`src/rtl/uart_pkg.sv`:
```
// Shared UART definitions used by both the receiver and the transmitter.
// Holds the FSM state encoding and the default framing parameters.
// No ports; import with uart_pkg::*.
package uart_pkg;

  // Encoding is fixed so that state values stay stable across rx and tx.
  typedef enum logic [1:0] {
    IDLE  = 2'd0,
    START = 2'd1,
    DATA  = 2'd2,
    STOP  = 2'd3
  } uart_state_t;

  // Ticks per bit period. Must be even and at least 4 so a mid-bit point exists.
  localparam int UART_OVERSAMPLE = 16;
  // Data bits per frame, sent LSB first.
  localparam int UART_DATA_BITS  = 8;

endpackage

```
`src/rtl/uart_sync2.sv`:
```
// Two-flop synchronizer for a single asynchronous input bit.
// Latency: two clock cycles from d to q. No backpressure.
// Ports: clock, reset_n (synchronous, active-low), d (async input), q (synchronized output).
module uart_sync2 #(
  parameter logic RESET_VALUE = 1'b1
) (
  input  logic clock,
  input  logic reset_n,
  input  logic d,
  output logic q
);

  logic meta;

  always_ff @(posedge clock) begin
    if (!reset_n) begin
      meta <= RESET_VALUE;
      q    <= RESET_VALUE;
    end else begin
      meta <= d;
      q    <= meta;
    end
  end

endmodule

```
`src/rtl/uart_rx.sv`:
```
// Oversampling UART receiver with a one-deep output holding register.
// Latency: rx_done rises one clock after the stop-bit sample tick, plus two clocks of rx synchronization.
// Backpressure: none on the line; an unconsumed byte is overwritten and overrun pulses.
// Ports: clock, reset_n (sync, active-low), rx (async serial line), rx_tick (oversample strobe),
//        data_ack (consumer takes data_out), data_out, data_valid, rx_done, frame_error, overrun.
module uart_rx
  import uart_pkg::*;
#(
  parameter int OVERSAMPLE = UART_OVERSAMPLE,
  parameter int DATA_BITS  = UART_DATA_BITS
) (
  input  logic                 clock,
  input  logic                 reset_n,
  input  logic                 rx,
  input  logic                 rx_tick,
  input  logic                 data_ack,
  output logic [DATA_BITS-1:0] data_out,
  output logic                 data_valid,
  output logic                 rx_done,
  output logic                 frame_error,
  output logic                 overrun
);

  localparam int TW = $clog2(OVERSAMPLE);
  localparam int BW = $clog2(DATA_BITS + 1);

  // Mid start bit: checking here re-centres sampling so data bits are taken mid-bit.
  localparam logic [TW-1:0] TICK_MID  = TW'(OVERSAMPLE / 2 - 1);
  localparam logic [TW-1:0] TICK_LAST = TW'(OVERSAMPLE - 1);
  localparam logic [BW-1:0] BIT_LAST  = BW'(DATA_BITS - 1);

  logic rx_s;

  uart_sync2 #(.RESET_VALUE(1'b1)) u_sync (
    .clock   (clock),
    .reset_n (reset_n),
    .d       (rx),
    .q       (rx_s)
  );

  uart_state_t          state,         state_n;
  logic [TW-1:0]        tick_cnt,      tick_cnt_n;
  logic [BW-1:0]        bit_cnt,       bit_cnt_n;
  logic [DATA_BITS-1:0] shift,         shift_n;
  logic [DATA_BITS-1:0] data_out_n;
  logic                 data_valid_n;
  logic                 rx_done_n;
  logic                 frame_error_n;
  logic                 overrun_n;

  always_comb begin
    state_n       = state;
    tick_cnt_n    = tick_cnt;
    bit_cnt_n     = bit_cnt;
    shift_n       = shift;
    data_out_n    = data_out;
    // An ack consumes the held byte; a byte completing this cycle re-sets it below.
    data_valid_n  = data_valid && !data_ack;
    rx_done_n     = 1'b0;
    frame_error_n = 1'b0;
    overrun_n     = 1'b0;

    if (rx_tick) begin
      case (state)
        IDLE: begin
          if (!rx_s) begin
            state_n    = START;
            tick_cnt_n = '0;
          end
        end
        START: begin
          if (tick_cnt == TICK_MID) begin
            tick_cnt_n = '0;
            bit_cnt_n  = '0;
            // Line back high at mid start bit means it was a glitch.
            state_n    = rx_s ? IDLE : DATA;
          end else begin
            tick_cnt_n = tick_cnt + TW'(1);
          end
        end
        DATA: begin
          if (tick_cnt == TICK_LAST) begin
            // LSB arrives first, so shifting right leaves it at bit 0 after the last sample.
            shift_n    = {rx_s, shift[DATA_BITS-1:1]};
            tick_cnt_n = '0;
            bit_cnt_n  = bit_cnt + BW'(1);
            if (bit_cnt == BIT_LAST) begin
              state_n = STOP;
            end
          end else begin
            tick_cnt_n = tick_cnt + TW'(1);
          end
        end
        STOP: begin
          if (tick_cnt == TICK_LAST) begin
            state_n    = IDLE;
            tick_cnt_n = '0;
            if (rx_s) begin
              data_out_n   = shift;
              data_valid_n = 1'b1;
              rx_done_n    = 1'b1;
              // Acked in the same cycle means the old byte was taken, so nothing is lost.
              overrun_n    = data_valid && !data_ack;
            end else begin
              frame_error_n = 1'b1;
            end
          end else begin
            tick_cnt_n = tick_cnt + TW'(1);
          end
        end
        default: begin
          state_n = IDLE;
        end
      endcase
    end
  end

  always_ff @(posedge clock) begin
    if (!reset_n) begin
      state       <= IDLE;
      tick_cnt    <= '0;
      bit_cnt     <= '0;
      shift       <= '0;
      data_out    <= '0;
      data_valid  <= 1'b0;
      rx_done     <= 1'b0;
      frame_error <= 1'b0;
      overrun     <= 1'b0;
    end else begin
      state       <= state_n;
      tick_cnt    <= tick_cnt_n;
      bit_cnt     <= bit_cnt_n;
      shift       <= shift_n;
      data_out    <= data_out_n;
      data_valid  <= data_valid_n;
      rx_done     <= rx_done_n;
      frame_error <= frame_error_n;
      overrun     <= overrun_n;
    end
  end

endmodule

```
`config.mk`:
```
export PLATFORM = asap7
export DESIGN_NAME = uart_rx
export DESIGN_NICKNAME = d
export VERILOG_FILES = /design/src/rtl/uart_pkg.sv /design/src/rtl/uart_sync2.sv /design/src/rtl/uart_rx.sv
export SDC_FILE = /design/constraint.sdc
export NUM_CORES = 1
export LEC_CHECK = 0
export ABC_AREA = 1
export ABC_CLOCK_PERIOD_IN_PS = 240
export BUFFER_PORTS_ARGS = -buffer_cell BUFx2_ASAP7_75t_R
export CAP_MARGIN = 30
export CORE_UTILIZATION = 40
export CORNER = BC
export DETAILED_ROUTE_END_ITERATION = 8
export PLACE_DENSITY = 0.71
export SYNTH_ARGS = -nofsm -noshare
export SYNTH_HDL_FRONTEND = slang
export SYNTH_SLANG_ARGS = --single-unit
```
`constraint.sdc`:
```
# times in ps, capacitances in fF
create_clock -name clock -period 240 [get_ports clock]
set_clock_uncertainty 10 [all_clocks]
set_input_delay 12 -clock clock [delete_from_list [all_inputs] [get_ports clock]]
set_output_delay 12 -clock clock [all_outputs]
set_load 0.5 [all_outputs]
```
== Yosys cells after proc, flatten, opt, wreduce, memory -nomap -nowiden ==
Index checks and enable logic that the tools add are counted.
Word-level totals
  flip-flop bits (word level): 32
  bits of input ports: 5
  output and inout bits: 12
  word-level logic and storage cells: 56
Operators by class
  add/sub/neg operators: 2
  equality and inequality tests: 11
  muxes and demuxes: 20
  reduce and logical (&&, ||, !) cells: 12
Operator list (count)
  2-to-1 mux 4 bit: 5
  2-to-1 mux 2 bit: 6
  case mux 4 bit (3 select lines): 1
  AND reduction 4 bit: 3
  != test 2 bit (second input constant): 5
  adder 4 x 1 -> 4 bit (second input constant): 2
  == test 4 x 3 -> 1 bit (second input constant): 2
  case mux 2 bit (4 select lines): 1
  case mux 4 bit (2 select lines): 1
  2-to-1 mux 1 bit: 6
  AND reduction 6 bit: 1
  AND reduction 5 bit: 1
  == test 2 bit (second input constant): 2
  == test 4 bit (second input constant): 1
  AND reduction 3 bit: 1
  == test 2 x 1 -> 1 bit (second input constant): 1
  zero test 2 bit: 1
  AND reduction 2 bit: 1
  nonzero test 2 bit: 1
  OR reduction 2 bit: 1
  logical AND 1 bit: 1
  zero test 1 bit: 1

== Logic depth before layout (Yosys ltp) ==
Gate-level depths: netlist (run 1).
  depth after elaboration: 6
  mapped depth: 7

== Hierarchy ==
A second synthesis (run 1) with hierarchy kept.
Unflattened totals
  cell total of the unflattened synthesis: 192
  area, all modules: 23.795 um2
By module, submodules not included
  uart_rx: instances 1, cells an instance 186, area each 22.818 um2
  uart_sync2: instances 1, cells an instance 6, area each 0.977 um2

== Least setup slack after synthesis (run 1) ==
Ideal clock, no wire load.
  path kind: reg2reg
  from: register state[0]
  to: register bit_cnt[0]
  data arrival time: 152.5 ps
  data required time: 215.0 ps
  slack: 62.5 ps
  cell stages (with the launch flop): 8
  buffers on the path: 0
  clock period less this slack: 177.5 ps
  cell sequence: DFFHQNx1 > INVx2 > NOR2x2 > INVx2 > NOR3x2 > INVx3 > AO21x1 > AOI21x1
Between the ends
  longest elaborated chain between the ends: 3
  elaborated cells on any way between the ends: 7
Ends and longest elaborated chain
  start, declared: RTL line uart_rx.sv:41  | uart_state_t state, state_n;
  start signal, assigned: RTL line uart_rx.sv:130  | state <= state_n;
  == test 2 bit / == test 2 x 1 -> 1 bit (equally long branches): RTL line uart_rx.sv:64  | case (state)
  != test 2 bit (no source line) / nonzero test 2 bit (equally long branches)
  AND reduction 4 bit (no source line)
  end signal, assigned: RTL line uart_rx.sv:132  | bit_cnt <= bit_cnt_n;
  end, declared: RTL line uart_rx.sv:43  | logic [BW-1:0] bit_cnt, bit_cnt_n;
Several ways; a longest one is shown, not always the timed one.
A chain may end at the register's enable or synchronous reset.

== Worst setup path in the final report (run 1) ==
  from: register tick_cnt[0]
  to: register data_out[1]
Between the ends
  longest elaborated chain between the ends: 2
Ends and longest elaborated chain
  start, declared: RTL line uart_rx.sv:42  | logic [TW-1:0] tick_cnt, tick_cnt_n;
  start signal, assigned: RTL line uart_rx.sv:131  | tick_cnt <= tick_cnt_n;
  == test 4 bit: RTL line uart_rx.sv:95  | if (tick_cnt == TICK_LAST) begin
  AND reduction 4 bit (no source line)
  end signal, assigned: RTL line uart_rx.sv:134  | data_out <= data_out_n;
  end, declared: RTL line uart_rx.sv:17  | output logic [DATA_BITS-1:0] data_out,
No other way between the ends.

==> results.cfg, run 1 <==
[drt]
ant_nets = 0
num_vias = 1332
drt-m2-wl_um = 122
top_layer = M5
dr_wl_m3_um = 132
vias_per_cell = 5.26
drt-initial-drc-count = 10
wirelength_um = 289
wl_m4_um = 17
dr.pass1.iters = 2
drc = 0
wl_per_cell_um = 1.14

[pwr]
peakVddDrop_mv = 2.71
p_per_area_mw_per_mm2 = 13700
p_leak_nw = 15.1

[cells_and_area]
diodes = 0
drive_gt1_frac = 0.342
regArea_sq_um = 9.33
n_fill_cell = 280
postLayoutCellArea_sq_um = 25.9
multiInputGateArea_sq_um = 10.9
areaGrowthSynthToFinish_pct = 15.7
nNetsFinal = 204

[synth]
ys_warn_count = 1
seq_area_frac_synth = 0.416
synthArstFlopShare = 0
synth_fp_nets = 177
synth_top_area_frac = 0.416
synthDistinctLibCells = 23
synthTopCellsByCount = DFFHQNx1, INVx1, OAI21x1
avgSynthCellArea_sq_um = 0.130
synth_area_sq_um = 22.4
yosysTopAreaCell = DFFHQNx1
synth_cells = 172
synth_ff_type = DFFHQNx1
ys_ff_latch = 32
synth_area_leaders = DFFHQNx1, OAI21x1, AOI21x1, OA21x2, INVx1

[global_route]
grt_max_degree = 20
grt_usage = 0.0460
grt_pass1_vias = 1266
grt.overflow.total = 0
grt_pass1_wl_um = 517

[worst_setup_path]
cp_slowest_stage_delay_ps = 55
reg2reg_depth = 6
slowest_stage = DFFHQNx1
crit_arrival_ps = 219
crit_path_end_kind = flip-flop
cp_cell_sequence = NOR2x2 -> NAND2x2 -> NOR2x2 -> NAND2x2 -> OAI21x1 -> AOI21x1
worstPathMaxFanout = 19
required_ps = 255
worstSetupPathType = flip-flop to flip-flop
start_kind = flip-flop

[worst_hold_path]
hold_class = input port to flip-flop
hold_depth = 4

[sta]
tns_ps = 0
hold_viol = 0
max_freq_mhz = 4910
hold_ws_ps = 7.09
fin_crit_sh = 0.849
setup_viol = 0
tightest_slew_ps = 103
finalCriticalPeriod_ps = 204
timing.slew.headroom = 0.679
rsz0062_at_grt = false
final_max_slew_viol_count = 0

[clock_network]
cts_setup_buffers = 0
cts_tree = done
numCtsBuffers = 5
cts_max_level = 2
root_buffer = BUFx2
clk_path_buf_depth = 2
cts_sinks = 32
cts_resized = 0
clock_latency_ps = 36
holdBufCountCts = 6
clk_pin_slew_worst_paths_ps = 21

[floorplan]
num_io_pins = 17
initial_core_util = 0.412
die_h_um = 9.48
die-area_sq_um = 89.9
rows = 27
design.core.area_sq_um = 54.3
die_x_um = 9.48

[placement]
placed_cell_area_sq_um = 24.8
dp_hpwl_um = 217
port_buffers = 16
place.gp.congestion = 0.480

[run]
cap_violations = 0

[run_status]
status = finished, final reports clean
-- metrics by stage --
| step | cells | power (W) | util | setup slack [ps] |
|---|---|---|---|---|
| after global placement | 239 | 0.000236 | 0.456 | 41.9 |
| final | 253 | 0.000356 | 0.477 | 36.1 |
| after detailed placement | 239 | 0.000236 | 0.456 | 40.5 |
| after global routing | 253 | 0.000368 | 0.477 | 28.6 |
| after CTS | 252 | 0.000359 | 0.476 | 39.2 |
| after floorplan | 172 | 0.000233 | - | 62.5 |
-- worst max-delay path: cells and delay by family, from the launching register on --
| family | cells | cell delay [ps] |
|---|---|---|
| AO/OA/AOI/OAI | 2 | 26 |
| AND/OR/NAND/NOR | 4 | 91 |
| flip-flops | 1 | 55 |
-- registers in the layout, summed over array words and instances, names as in the netlist --
signal and flops:
frame_error 1, rx_done 1, tick_cnt 4, u_sync.q 1
overrun 1, bit_cnt 4, shift 8, data_valid 1
u_sync.meta 1, state 2, data_out 8
-- worst paths after layout --
kind                from     endpoint  slack, ps
min reg2reg  u_sync.meta     u_sync.q         21
min              reset_n     u_sync.q          7
max reg2reg  tick_cnt[0]  data_out[1]         36
max          tick_cnt[0]  data_out[1]         36
-- layout by cell type (no fill, tap or decap) --
| master | count |
|---|---|
| INVx1 | 32 |
| DFFHQNx1 | 32 |
| BUFx2 | 29 |
| OAI21x1 | 18 |
| AOI21x1 | 17 |
| OA21x2 | 16 |
| NAND2x1 | 15 |
| NOR2x2 | 7 |
| NOR2x1 | 7 |
| AO21x1 | 5 |
| INVx2 | 4 |
| NAND2x2 | 3 |
| AND3x1 | 3 |
| NOR3x2 | 1 |
| INVx3 | 1 |
| OR3x1 | 1 |
| OA211x2 | 1 |
| AND2x2 | 1 |
| XNOR2x2 | 1 |
| AND4x1 | 1 |
| XOR2x2 | 1 |
| OR2x2 | 1 |
| BUFx12 | 1 |
| BUFx3 | 1 |
-- per-layer routing --
metal | up-vias | GRT usage
M7 | - | 0
M6 | 0 | 0
M5 | 0 | 0.0288
M4 | 16 | 0.0179
M3 | 42 | 0.0813
M2 | 683 | 0.0993
M1 | 591 | -
-- final cells by class --
class                           count  share of cell area
Timing Repair Buffer               24              0.0680
Multi-Input combinational cell     99               0.420
Inverter                           37              0.0658
Sequential cell                    32               0.360
Clock buffer                        7              0.0259
Tap cell                           54              0.0607
-- power breakdown --
group	leakage (nW)	internal (W)	switching, W
logic	9.37	0.00000974	0.0000176
clock network	0.489	0.0000613	0.0000647
registers	5.22	0.000201	0.00000199
-- cells by family after synthesis --
kind of cell / count (synthesis) / share of synthesized area
AOI/OAI and AO/OA: 57 / 0.280
buffers and inverters: 41 / 0.0976
and+or+nand+nor: 40 / 0.192
DFF: 32 / 0.416
xor gates and xnor gates: 2 / 0.0143
No activity file was read; power rests on OpenSTA's default activity.
==> run 2, diff against run 1 <==
ABC_AREA = 0   (was 1)
ABC_CLOCK_PERIOD_IN_PS = 180   (was 240)
PLACE_DENSITY = 0.73   (was 0.71)
clock period = 180 ps   (was 240 ps; I/O delays follow)
==> run 2 against run 1 <==
Clock-buffer cell count unchanged. Die area decreased by 6.1%. Power increased by 25%. First-iteration DRC count increased to 4.9 times the previous value. Maximum frequency increased by 14%. Routed wire length increased by 5.5%. Synthesized area decreased by 7.7%. Cell count decreased by 2.8%. Highest routed layer unchanged. Critical path depth decreased by 1. Worst setup slack got worse by 34 ps.
==> results.cfg, run 2 <==
[run_status]
status = finished, final reports clean

[sta]
timing.slew.headroom = 0.871
fin_crit_sh = 0.989
max_freq_mhz = 5610
tightest_slew_ps = 41.3
final_max_slew_viol_count = 0
hold_ws_ps = 1.80
finalCriticalPeriod_ps = 178
rsz0062_at_grt = true
setup_viol = 0
hold_viol = 0

[global_route]
grt_usage = 0.0489
grt_max_degree = 27
grt_pass1_wl_um = 532
grt.overflow.total = 0
grt_pass1_vias = 1282

[pwr]
p_leak_nw = 16.4
switchingPower_w = 0.000101
power.share.clock = 0.338
intPower_w = 0.000345
pwr-share-seq = 0.604
p_comb_frac = 0.058
p_per_area_mw_per_mm2 = 17900
p_sw_frac = 0.227
total_power_w = 0.000446
peakVddDrop_mv = 3.20

[placement]
port_buffers = 16
dp_hpwl_um = 216
placed_cell_area_sq_um = 23.6
place.gp.congestion = 0.476
dpl.cell_count = 230

[synth]
yosys.cell_count.top_type = DFFHQNx1
synthArstFlopShare = 0
synth_fp_nets = 164
avgSynthCellArea_sq_um = 0.130
seq_area_frac_synth = 0.451
synth_top_area_frac = 0.451
synth_cells = 159
ys_warn_count = 1
yosysTopAreaCell = DFFHQNx1
synth_area_leaders = DFFHQNx1, OA211x2, NAND2x1, INVx1, OA21x2
ys_ff_latch = 32
synthDistinctLibCells = 22
synth_area_sq_um = 20.7
synthTopCellsByCount = DFFHQNx1, INVx1, OA211x2
synth_ff_type = DFFHQNx1

[worst_setup_path]
worstSetupPathType = flip-flop to flip-flop
required_ps = 200
worstPathMaxFanout = 21
start_kind = flip-flop
crit_arrival_ps = 198
crit_path_end_kind = flip-flop

[floorplan]
initial_core_util = 0.413
die_h_um = 9.19
die-area_sq_um = 84.4
rows = 26
design.core.area_sq_um = 50.0
num_io_pins = 17
die_x_um = 9.19

[cells_and_area]
areaGrowthSynthToFinish_pct = 20.2
drive_gt1_frac = 0.418
final_cells = 246
largestRegisters = data_out (8), shift (8)
nNetsFinal = 199
mostFrequentLayoutCells = DFFHQNx1, BUFx2, INVx1
final_common_cell = DFFHQNx1
diodes = 0
fin_util = 0.497
postLayoutCellArea_sq_um = 24.9

[drt]
drc = 0
num_vias = 1346
drt-initial-drc-count = 49
wirelength_um = 305
vias_per_cell = 5.47
dr.pass1.iters = 2
wl_per_cell_um = 1.24
ant_nets = 0

[run]
cap_violations = 0

[clock_network]
cts_max_level = 2
cts_resized = 0
clk_pin_slew_worst_paths_ps = 21
cts_sinks = 32
root_buffer = BUFx2
clk_path_buf_depth = 2
clock_latency_ps = 36
cts_tree = done
numCtsBuffers = 5

[worst_hold_path]
hold_class = input port to flip-flop
-- run 2: what timing repair did --
action,CTS,global route
endpoints found under the setup margin,0,2
endpoints found under the hold margin,7,0
setup buffers,0,2
hold buffers,7,0
-- run 2: cells by family (layout without fill, tap and decap cells) --
group                     Yosys count  in the layout  synth area share
and+or+nand+nor                    51             51             0.228
AOI/OAI and AO/OA                  38             38             0.206
buffers and inverters              37             72             0.106
DFF                                32             32             0.451
xor gates and xnor gates            1              1           0.00776
-- run 2: metrics by stage --
| step | worst slack [ps] | setup TNS, ps |
|---|---|---|
| floorplan | -12.9 | -142 |
| global placement | 2.24 | 0 |
| detailed placement | 1.13 | 0 |
| CTS | 4.45 | 0 |
| global route | -1.18 | -1.18 |
| finish | 1.89 | 0 |
-- run 2: critical path: stages (launching register included) --
cell and delay, ps:
DFFHQNx1 41, OR3x1 27, OR5x1 36, BUFx6f 21
OAI21x1 12, OA211x2 20
-- run 2: path summary, 6_finish.rpt --
check                    end  slack (ps)  cells after the start   startpoint
setup / recovery  bit_cnt[2]           2                      5  tick_cnt[2]
hold / removal       rx_done           2                      4      reset_n
setup reg to reg  bit_cnt[2]           2                      5  tick_cnt[2]
hold reg to reg     u_sync.q          20                      1  u_sync.meta
-- run 2: metal layers --
| layer | share of wire | track usage | wire [um] |
|---|---|---|---|
| M7 | 0 | 0 | 0 |
| M5 | 0.046 | 0.0290 | 14 |
| M2 | 0.42 | 0.105 | 128 |
| M6 | 0 | 0 | 0 |
| M4 | 0.046 | 0.0158 | 14 |
| M3 | 0.49 | 0.0905 | 148 |
-- run 2: final cells by class --
type	count	area (sq um)
clock buffer	7	0.598
fill	265	25.2
inverter	28	1.25
multi-input combinational	90	9.14
sequential	32	9.33
tap	52	1.52
timing repair buffer	37	3.02
-- run 2: power by group through the flow --
| stage | combinational (W) | sequential [W] | clock (W) |
|---|---|---|---|
| 3_5_place_dp | 0.0000221 | 0.000280 | 0 |
| 5_1_grt | 0.0000273 | 0.000269 | 0.000162 |
| 4_1_cts | 0.0000254 | 0.000269 | 0.000153 |
| 2_1_floorplan | 0.0000151 | 0.000281 | 0 |
| 3_3_place_gp | 0.0000221 | 0.000280 | 0 |
| 6_report | 0.0000260 | 0.000269 | 0.000151 |
==> run 3, diff against run 2 <==
ABC_CLOCK_PERIOD_IN_PS = 210   (was 180)
PLACE_DENSITY = 0.71   (was 0.73)
clock period = 210 ps   (was 180 ps; I/O delays follow)
==> run 3 against run 2 <==
Combinational power is 25% lower. Cell count shrank 2.0%. Largest cell class unchanged. Critical path type unchanged. First-iteration DRC count down 39%. Critical endpoint is now data_out[5]. Clock-buffer cell count stayed put.
==> results.cfg, run 3 (synthesis gave the netlist of run 2 again) <==
[cells_and_area]
mostFrequentLayoutCells = DFFHQNx1, INVx1, BUFx2
largestRegisters = data_out (8), shift (8)
diodes = 0
nNetsFinal = 193
fin_util = 0.486
drive_gt1_frac = 0.397
areaGrowthSynthToFinish_pct = 17.6
n_fill_cell = 269
final_common_cell = DFFHQNx1

[run_status]
status = finished, final reports clean

[placement]
place_ws_ps = 28.6
dp_hpwl_um = 228
place.gp.congestion = 0.505
port_buffers = 16

[floorplan]
num_io_pins = 17
design.core.area_sq_um = 50.0
rows = 26
initial_core_util = 0.413
die-area_sq_um = 84.4
die_h_um = 9.19
die_x_um = 9.19

[worst_setup_path]
crit_arrival_ps = 200
crit_buf_inv = 1
crit_family = simple AND/OR/NAND/NOR gates
cp_slowest_stage_delay_ps = 44
cp_cell_sequence = OR3x1 -> OR4x1 -> BUFx3 -> NAND2x1 -> OA211x2
crit_path_end_kind = flip-flop
r2r_start = state[1]
worstPathMaxFanout = 18
required_ps = 230
slowest_stage = DFFHQNx1
worstSetupPathType = flip-flop to flip-flop
start_kind = flip-flop
reg2reg_depth = 5
rrSetupSlack_ps = 30
regToRegEndpoint = data_out[5]

[clock_network]
cts_resized = 0
clock_latency_ps = 37
clk_path_buf_depth = 2
cts_tree = done
cts_max_level = 2
numCtsBuffers = 5
root_buffer = BUFx2
cts_sinks = 32
clk_pin_slew_worst_paths_ps = 22

[drt]
num_vias = 1357
dr.pass1.iters = 3
ant_nets = 0
drc = 0
wirelength_um = 317
vias_per_cell = 5.63
wl_per_cell_um = 1.32
drt-initial-drc-count = 30

[worst_hold_path]
hp-start = reset_n
min_to = u_sync.q
hold_depth = 3
hold_class = input port to flip-flop

[sta]
tns_ps = 0
final_max_slew_viol_count = 0
setup_viol = 0
hold_ws_ps = 2.88
max_freq_mhz = 5560
rsz0062_at_grt = false
finalCriticalPeriod_ps = 180
worst_slack_ps = 30.0
tightest_slew_ps = 61.3
timing.slew.headroom = 0.808
fin_crit_sh = 0.857
hold_viol = 0

[pwr]
p_sw_frac = 0.237
pwr-share-seq = 0.596
p_per_area_mw_per_mm2 = 15900
switchingPower_w = 0.0000919
p_leak_nw = 15.6
total_power_w = 0.000388
power.share.clock = 0.353
p_comb_frac = 0.050
peakVddDrop_mv = 3.45
intPower_w = 0.000296

[global_route]
grt_max_degree = 28
grt_pass1_vias = 1344
grt.overflow.total = 0
grt_usage = 0.0502
grt_pass1_wl_um = 555

[run]
cap_violations = 0
run 3: changes by cell type in the layout (fill, tap and decap cells not counted), sizes merged:
cell	change
BUF	-6
INV	+1
run 3: metal layers:
layer	part of all wire	track usage	wire length, um
M4	0.060	0.0163	19
M5	0.044	0.0250	14
M3	0.50	0.0975	157
M2	0.39	0.106	125
M6	0	0	0
M7	0	0	0
run 3: per-stage QoR:
step           instances  cell area [sq um]
6_report             241               24.3
5_1_grt              241               24.3
4_1_cts              241               24.3
3_5_place_dp         226               23.1
3_3_place_gp         226               23.1
2_1_floorplan        159               20.7
run 3: what timing repair did:
action | in CTS | in global routing
setup buffers | 0 | 0
endpoints found under the hold margin | 8 | 0
setup endpoints to repair | 0 | 0
hold buffers | 7 | 0
run 3: worst min-delay path: cells and delay by family:
kind / cells / cell delay [ps]
AND/OR/NAND/NOR: 1 / 9
buffers and inverters: 2 / 40
run 3: power by group through the flow:
stage	registers [W]	logic [W]	clock network, W
final	0.000231	0.0000195	0.000137
after global routing	0.000231	0.0000204	0.000146
after CTS	0.000231	0.0000195	0.000140
after detailed placement	0.000241	0.0000166	0
after global placement	0.000241	0.0000165	0
after floorplan	0.000241	0.0000129	0
run 3: final cells by class:
cell class	count	area [sq um]	area share
timing repair buffer	31	2.43	0.100
multi-input combinational	90	9.14	0.376
clock buffer	7	0.598	0.0246
tap	52	1.52	0.0624
clock inverter	1	0.0729	0.00300
inverter	28	1.22	0.0504
sequential	32	9.33	0.384
run 3: worst max-delay path by stage:
stage | from | end | slack [ps] | cells past startpoint
floorplan | tick_cnt[0] | bit_cnt[2] | 17 | 6
global placement | state[1] | data_out[6] | 30 | 5
detailed placement | tick_cnt[2] | bit_cnt[2] | 29 | 5
CTS | tick_cnt[2] | bit_cnt[2] | 31 | 5
global route | state[1] | data_out[4] | 25 | 5
finish | state[1] | data_out[5] | 30 | 5
